[config.mk]
export PLATFORM = asap7
export DESIGN_NAME = program_loader
export DESIGN_NICKNAME = d
export VERILOG_FILES = /design/src/rtl/program_loader.sv
export SDC_FILE = /design/constraint.sdc
export NUM_CORES = 1
export LEC_CHECK = 0
export CORE_ASPECT_RATIO = 0.6
export CORE_MARGIN = 2
export CORE_UTILIZATION = 40
export CORNER = BC
export CTS_CLUSTER_DIAMETER = 10
export CTS_CLUSTER_SIZE = 16
export DETAILED_ROUTE_END_ITERATION = 6
export DONT_BUFFER_PORTS = 1
export PLACE_DENSITY_LB_ADDON = 0.3
export SLEW_MARGIN = 20
export SYNTH_ARGS = -nofsm -noshare
export SYNTH_HDL_FRONTEND = slang
export SYNTH_SLANG_ARGS = --single-unit
[constraint.sdc]
# times in ps, capacitances in fF
create_clock -name clk -period 170 [get_ports clk]
set_input_delay 0 -clock clk [delete_from_list [all_inputs] [get_ports clk]]
set_output_delay 0 -clock clk [all_outputs]
set_load 0.5 [all_outputs]
[src/rtl/program_loader.sv]
// ---------------------------------------------------------------------------
// program_loader
//
// Instruction store and boot sequencer for the 4-bit CPU. A program arrives
// as a valid/ready stream of words and is written into a DEPTH-entry store.
// Any locations after the program are padded with FILL_WORD (HLT). The CPU is
// held in reset until the store is fully consistent. The CPU fetches through
// a combinational read port indexed by its program counter.
//
// Optional feature: define PROGRAM_LOADER_CHECKSUM_EN to enable the CHK/ERR
// states. The payload is then followed by one extra stream word that must
// equal the XOR of all payload words; a mismatch parks the loader in ERR.
//
// Ports:
//   clk         in   single clock, rising edge
//   reset       in   synchronous, active-high
//   load_req    in   one-cycle request to (re)load a program
//   load_len    in   payload word count minus 1, sampled with load_req
//   in_valid    in   stream word valid
//   in_data     in   stream word
//   in_ready    out  loader accepts in_data this cycle
//   fetch_addr  in   CPU program counter
//   fetch_data  out  store contents at fetch_addr (combinational)
//   cpu_reset   out  CPU reset; high whenever the store is not runnable
//   busy        out  high in LOAD, CHK or FILL
//   done        out  one-cycle pulse on entry to RUN
//   err         out  checksum mismatch, held while in ERR
//   checksum    out  running XOR of accepted payload words
// ---------------------------------------------------------------------------
module program_loader #(
  parameter int                DEPTH     = 16,  // must equal 2**ADDR_W
  parameter int                ADDR_W    = 4,
  parameter int                DATA_W    = 4,
  parameter logic [DATA_W-1:0] FILL_WORD = 4'b1110
) (
  input  logic              clk,
  input  logic              reset,
  input  logic              load_req,
  input  logic [ADDR_W-1:0] load_len,
  input  logic              in_valid,
  input  logic [DATA_W-1:0] in_data,
  output logic              in_ready,
  input  logic [ADDR_W-1:0] fetch_addr,
  output logic [DATA_W-1:0] fetch_data,
  output logic              cpu_reset,
  output logic              busy,
  output logic              done,
  output logic              err,
  output logic [DATA_W-1:0] checksum
);

  localparam logic [ADDR_W-1:0] LAST_ADDR = ADDR_W'(DEPTH - 1);

  typedef enum logic [2:0] {
    ST_EMPTY,
    ST_LOAD,
    ST_CHK,
    ST_FILL,
    ST_RUN,
    ST_ERR
  } state_t;

  state_t            state;
  state_t            next_state;
  logic [ADDR_W-1:0] len;
  logic [ADDR_W-1:0] wa;
  logic [DATA_W-1:0] csum;
  logic              done_q;

  logic [DATA_W-1:0] store [DEPTH];

  logic              we;
  logic [DATA_W-1:0] wdata;

  logic accept;
  logic last_word;
  logic len_full;
  logic idle_state;

  assign accept     = in_valid & in_ready;
  assign last_word  = (wa == len);
  assign len_full   = (len == LAST_ADDR);
  // States from which a new load may be started; load_req is ignored otherwise.
  assign idle_state = (state == ST_EMPTY) || (state == ST_RUN) || (state == ST_ERR);

  // -------------------------------------------------------------------------
  // State register and datapath registers
  // -------------------------------------------------------------------------
  // NOTE: sequential state uses non-blocking assignments so every register
  // samples the pre-edge values of the others, independent of statement order.
  always_ff @(posedge clk) begin
    if (reset) begin
      state  <= ST_EMPTY;
      len    <= '0;
      wa     <= '0;
      csum   <= '0;
      done_q <= 1'b0;
    end else begin
      state  <= next_state;
      // done is high for exactly the first cycle spent in RUN.
      done_q <= (next_state == ST_RUN) && (state != ST_RUN);

      if (idle_state && load_req) begin
        len  <= load_len;
        wa   <= '0;
        csum <= '0;
      end else if (state == ST_LOAD && accept) begin
        csum <= csum ^ in_data;
        wa   <= wa + 1'b1;
      end else if (state == ST_FILL) begin
        wa   <= wa + 1'b1;
      end
    end
  end

  // -------------------------------------------------------------------------
  // Next-state logic
  // -------------------------------------------------------------------------
  always_comb begin
    // NOTE: default assignment first so no path through the case leaves
    // next_state unassigned, which would otherwise infer a latch.
    next_state = state;
    case (state)
      ST_EMPTY, ST_RUN: begin
        if (load_req) next_state = ST_LOAD;
      end
      ST_LOAD: begin
        if (accept && last_word) begin
`ifdef PROGRAM_LOADER_CHECKSUM_EN
          next_state = ST_CHK;
`else
          // A full-length program leaves nothing to pad.
          next_state = len_full ? ST_RUN : ST_FILL;
`endif
        end
      end
`ifdef PROGRAM_LOADER_CHECKSUM_EN
      ST_CHK: begin
        // csum already includes the last payload word at this point.
        if (accept) begin
          if (in_data == csum) next_state = len_full ? ST_RUN : ST_FILL;
          else                 next_state = ST_ERR;
        end
      end
      ST_ERR: begin
        if (load_req) next_state = ST_LOAD;
      end
`endif
      ST_FILL: begin
        // The write at the last address happens on this same edge.
        if (wa == LAST_ADDR) next_state = ST_RUN;
      end
      default: next_state = ST_EMPTY;
    endcase
  end

  // -------------------------------------------------------------------------
  // Output and write-port decode
  // -------------------------------------------------------------------------
  always_comb begin
    in_ready  = 1'b0;
    busy      = 1'b0;
    cpu_reset = 1'b1;
    err       = 1'b0;
    we        = 1'b0;
    wdata     = FILL_WORD;
    case (state)
      ST_LOAD: begin
        in_ready = 1'b1;
        busy     = 1'b1;
        we       = in_valid;
        wdata    = in_data;
      end
`ifdef PROGRAM_LOADER_CHECKSUM_EN
      ST_CHK: begin
        in_ready = 1'b1;
        busy     = 1'b1;
      end
      ST_ERR: begin
        err = 1'b1;
      end
`endif
      ST_FILL: begin
        busy  = 1'b1;
        we    = 1'b1;
        wdata = FILL_WORD;
      end
      ST_RUN: begin
        cpu_reset = 1'b0;
      end
      default: ;
    endcase
    // A reset edge aborts the load without touching the store.
    if (reset) we = 1'b0;
  end

  assign done     = done_q;
  assign checksum = csum;

  // -------------------------------------------------------------------------
  // Instruction store
  // -------------------------------------------------------------------------
  // NOTE: the store array is deliberately not reset; it maps onto plain RAM
  // and reset only has to keep the CPU from running stale contents, which
  // cpu_reset already guarantees.
  always_ff @(posedge clk) begin
    if (we) store[wa] <= wdata;
  end

  // Asynchronous read: a write in the same cycle is seen only after the edge.
  assign fetch_data = store[fetch_addr];

endmodule

==> key figures <==
Status
  • Status: complete, but fails checks
  • Violated checks: negative setup slack

Global routing
  • Pin count of the biggest net entering global routing: 42
  • Overall routing resource usage: 5.59%
  • Grt M2 use: 13.4%
  • GR Overflow Total: 0
  • Global-route wire length before repair: 1.90 mm
  • GR Util M4: 2.28%
  • Vias in the first global route: 3733
  • Top Usage Layer GRT: M2
  • Grt M3 use: 10.2%

Placement
  • Final HPWL DP: 818 um
  • Pre-CTS setup slack: -17.2 ps
  • RD Place Congestion: around 0.55
  • Port buffer count: 0
  • Placed cell area: just over 60 sq um

Clock tree
  • CTS tree: done
  • Clk buf depth: 2
  • Root Driver: BUFx4
  • Worst-Skew Late Latency: 48 ps
  • Total CTS buffers: 9
  • CTS clk-pin slew, worst paths: approximately 21 ps
  • Clock Sinks: 80
  • H-tree levels: 3

Detailed routing
  • First-pass DRT Iterations: 4
  • Vias: 4215
  • DRT Wirelength: 1.21 mm
  • Remaining antenna violation count: 0
  • Drt via density: about 6.9
  • Residual DRC: 0
  • Iteration-0 DRC count of the detailed router: 102
  • Wire per inst: 2.00 um

Floorplan
  • Site Rows: 34
  • Die Y: 13.4 um
  • Core Area: between 100 and 150 sq um
  • I/O Pins: 29
  • Effective utilization at floorplan: 41.0%
  • Die ar.: 262 sq um
  • Die W: about 20 um

STA
  • Fin. Hold Viols: 0
  • RSZ-0062 raised after global routing: yes
  • Hold_ws: 2.88 ps
  • Fmax: 5.78 GHz
  • Setup violations, final: 11
  • Slew headroom: 83.8%
  • Worst Max-Slew Pin Slew: just over 50 ps
  • Final Slew Violations: 0
  • Period utilization: 102%
  • Final clock skew: 2.92 ps
  • Post-route minimum period: 173 ps
  • Final worst setup slack: -3.09 ps

Worst setup path
  • CP arrival: 214 ps
  • Critical Path Fanout Max: 4
  • Startpoint Class: register
  • Worst r2r path cells: 6
  • WS Path Type: reg2reg
  • Worst Path Required: 211 ps
  • Worst Setup End Kind: register

Synth
  • Synth Area per Inst: between 0.1 and 0.15 sq um
  • Unique masters post-synth: 28
  • Warnings from Yosys: 1
  • Syn Nets: 479
  • Synthesized cell area: 58.5 sq um
  • Post-Syn Instances: 463
  • Register area share after synthesis: 39.9%
  • Number of synthesized register bits: 80

Finish
  • Area growth from synthesis to layout: 17.7%
  • Nets: 550
  • ANT cells: 0
  • Most common library cell in the layout ignoring fill and taps: NAND2x1
  • Layout Utilization: 48.2%
  • Fillers: 705
  • Design area: slightly below 70 sq um
  • Share of layout cells above drive strength 1: 51.0%
  • Commonest cells after routing, fill and taps aside: NAND2x1 (97), DFFHQNx1 (77), OA21x2 (66)

Hold path
  • Worst Hold Class: in2reg
  • Worst hold stages: 5

Power and ir drop
  • LEAKAGE: 48.2 nW
  • Power Dens Cells: 22700 nW/um^2
  • Peak VDD IR: 6520 uV

Run
  • MaxCap Viol Count: 0
-- cells in the mapped netlist --
library cell / n / area share, %
OR4x1: 18 / 3.1
XNOR2x2: 10 / 2.7
BUFx4f: 1 / 0.20
OR5x1: 3 / 0.60
OR3x2: 1 / 0.17
AO211x2: 1 / 0.40
INVx3: 1 / 0.12
BUFx3: 17 / 2.5
AOI211x1: 1 / 0.30
NAND2x1: 108 / 16
AND2x2: 7 / 1.0
INVx1: 45 / 3.4
BUFx6f: 4 / 1.0
OA211x2: 37 / 7.4
TIELOx1: 1 / 0.075
AND2x4: 1 / 0.25
AND4x1: 3 / 0.52
AND3x1: 12 / 1.8
OAI21x1: 2 / 0.40
NOR2x1: 1 / 0.15
OA33x2: 4 / 1.0
OR3x1: 9 / 1.3
OR2x2: 7 / 1.0
DFFHQNx1: 80 / 40
AOI21x1: 2 / 0.40
OA21x2: 66 / 12
INVx2: 5 / 0.50
BUFx2: 16 / 2.0
-- path summary, 6_finish.rpt --
kind	startpoint	to	slack (ps)
worst max-delay path	wa[0]$_SDFFE_PP0P_	state[1]$_SDFF_PP0_	-3
worst min-delay path	in_data[1]	checksum[1]$_SDFFE_PP0P_	3
worst max register to register	wa[0]$_SDFFE_PP0P_	state[1]$_SDFF_PP0_	-3
worst min register to register	store[2][0]$_DFFE_PP_	store[2][0]$_DFFE_PP_	45
-- sequential cells by signal, summed over array words and instances (netlist names) --
register and flops:
store 64, checksum 4, wa 4, len 4, state 3, done 1
-- routing by layer --
metal / routed length [um] / vias to the layer above
M5: 32 / 0
M1: - / 1683
M6: 0 / 0
M7: 0 / -
M4: 92 / 32
M2: 538 / 2321
M3: 550 / 179
-- cells by family (layout without fill, tap and decap cells) --
| group | after synthesis | after routing | share of synthesized area, % |
|---|---|---|---|
| other | 1 | 1 | 0.0748 |
| AO/OA/AOI/OAI | 113 | 114 | 21.4 |
| buffers and inverters | 89 | 164 | 9.72 |
| flip-flops | 80 | 80 | 39.9 |
| XOR/XNOR | 10 | 10 | 2.74 |
| AND/OR/NAND/NOR | 170 | 170 | 26.2 |
-- through the flow --
stage	TNS, ps	power [mW]	cells
final	-14.0	1.56	607
after global placement	-235	1.05	534
after CTS	-0.850	1.55	598
after floorplan	-186	1.03	463
after detailed placement	-339	1.05	534
after global routing	-141	1.60	607
-- repair_timing --
item                       CTS  global route
setup endpoints to repair   54            70
setup buffers               10             8
gates resized for setup     14            16
hold endpoints to repair    79             0
pin swaps                    5            23
cloned                       1             1
hold buffers                37             0
-- worst max-delay path, stage by stage, from the launching register on --
cell and delay [ps]:
DFFHQNx1 48, BUFx3 19, XNOR2x2 20, AND4x1 25, AND3x1 24, AND2x2 15, OA21x2 14
-- report_power, final --
| part | total [mW] | internal [mW] | switching [mW] | leakage [nW] |
|---|---|---|---|---|
| sequential | 0.790 | 0.751 | 0.0395 | 11.8 |
| combinational | 0.293 | 0.179 | 0.115 | 35.1 |
| clock | 0.477 | 0.202 | 0.275 | 1.36 |
| total | 1.56 | 1.13 | 0.430 | 48.2 |
-- area by class of cell --
| type | count | area [sq um] | area share (%) |
|---|---|---|---|
| tie | 1 | 0.0437 | 0.0635 |
| multi-input combinational | 294 | 30.7 | 44.6 |
| tap | 68 | 1.98 | 2.88 |
| clock inverter | 5 | 0.467 | 0.678 |
| inverter | 51 | 2.36 | 3.43 |
| clock buffer | 11 | 1.27 | 1.84 |
| sequential | 80 | 23.4 | 33.9 |
| timing repair buffer | 97 | 8.63 | 12.5 |
Note: power is estimated with default switching activity, not from simulation.
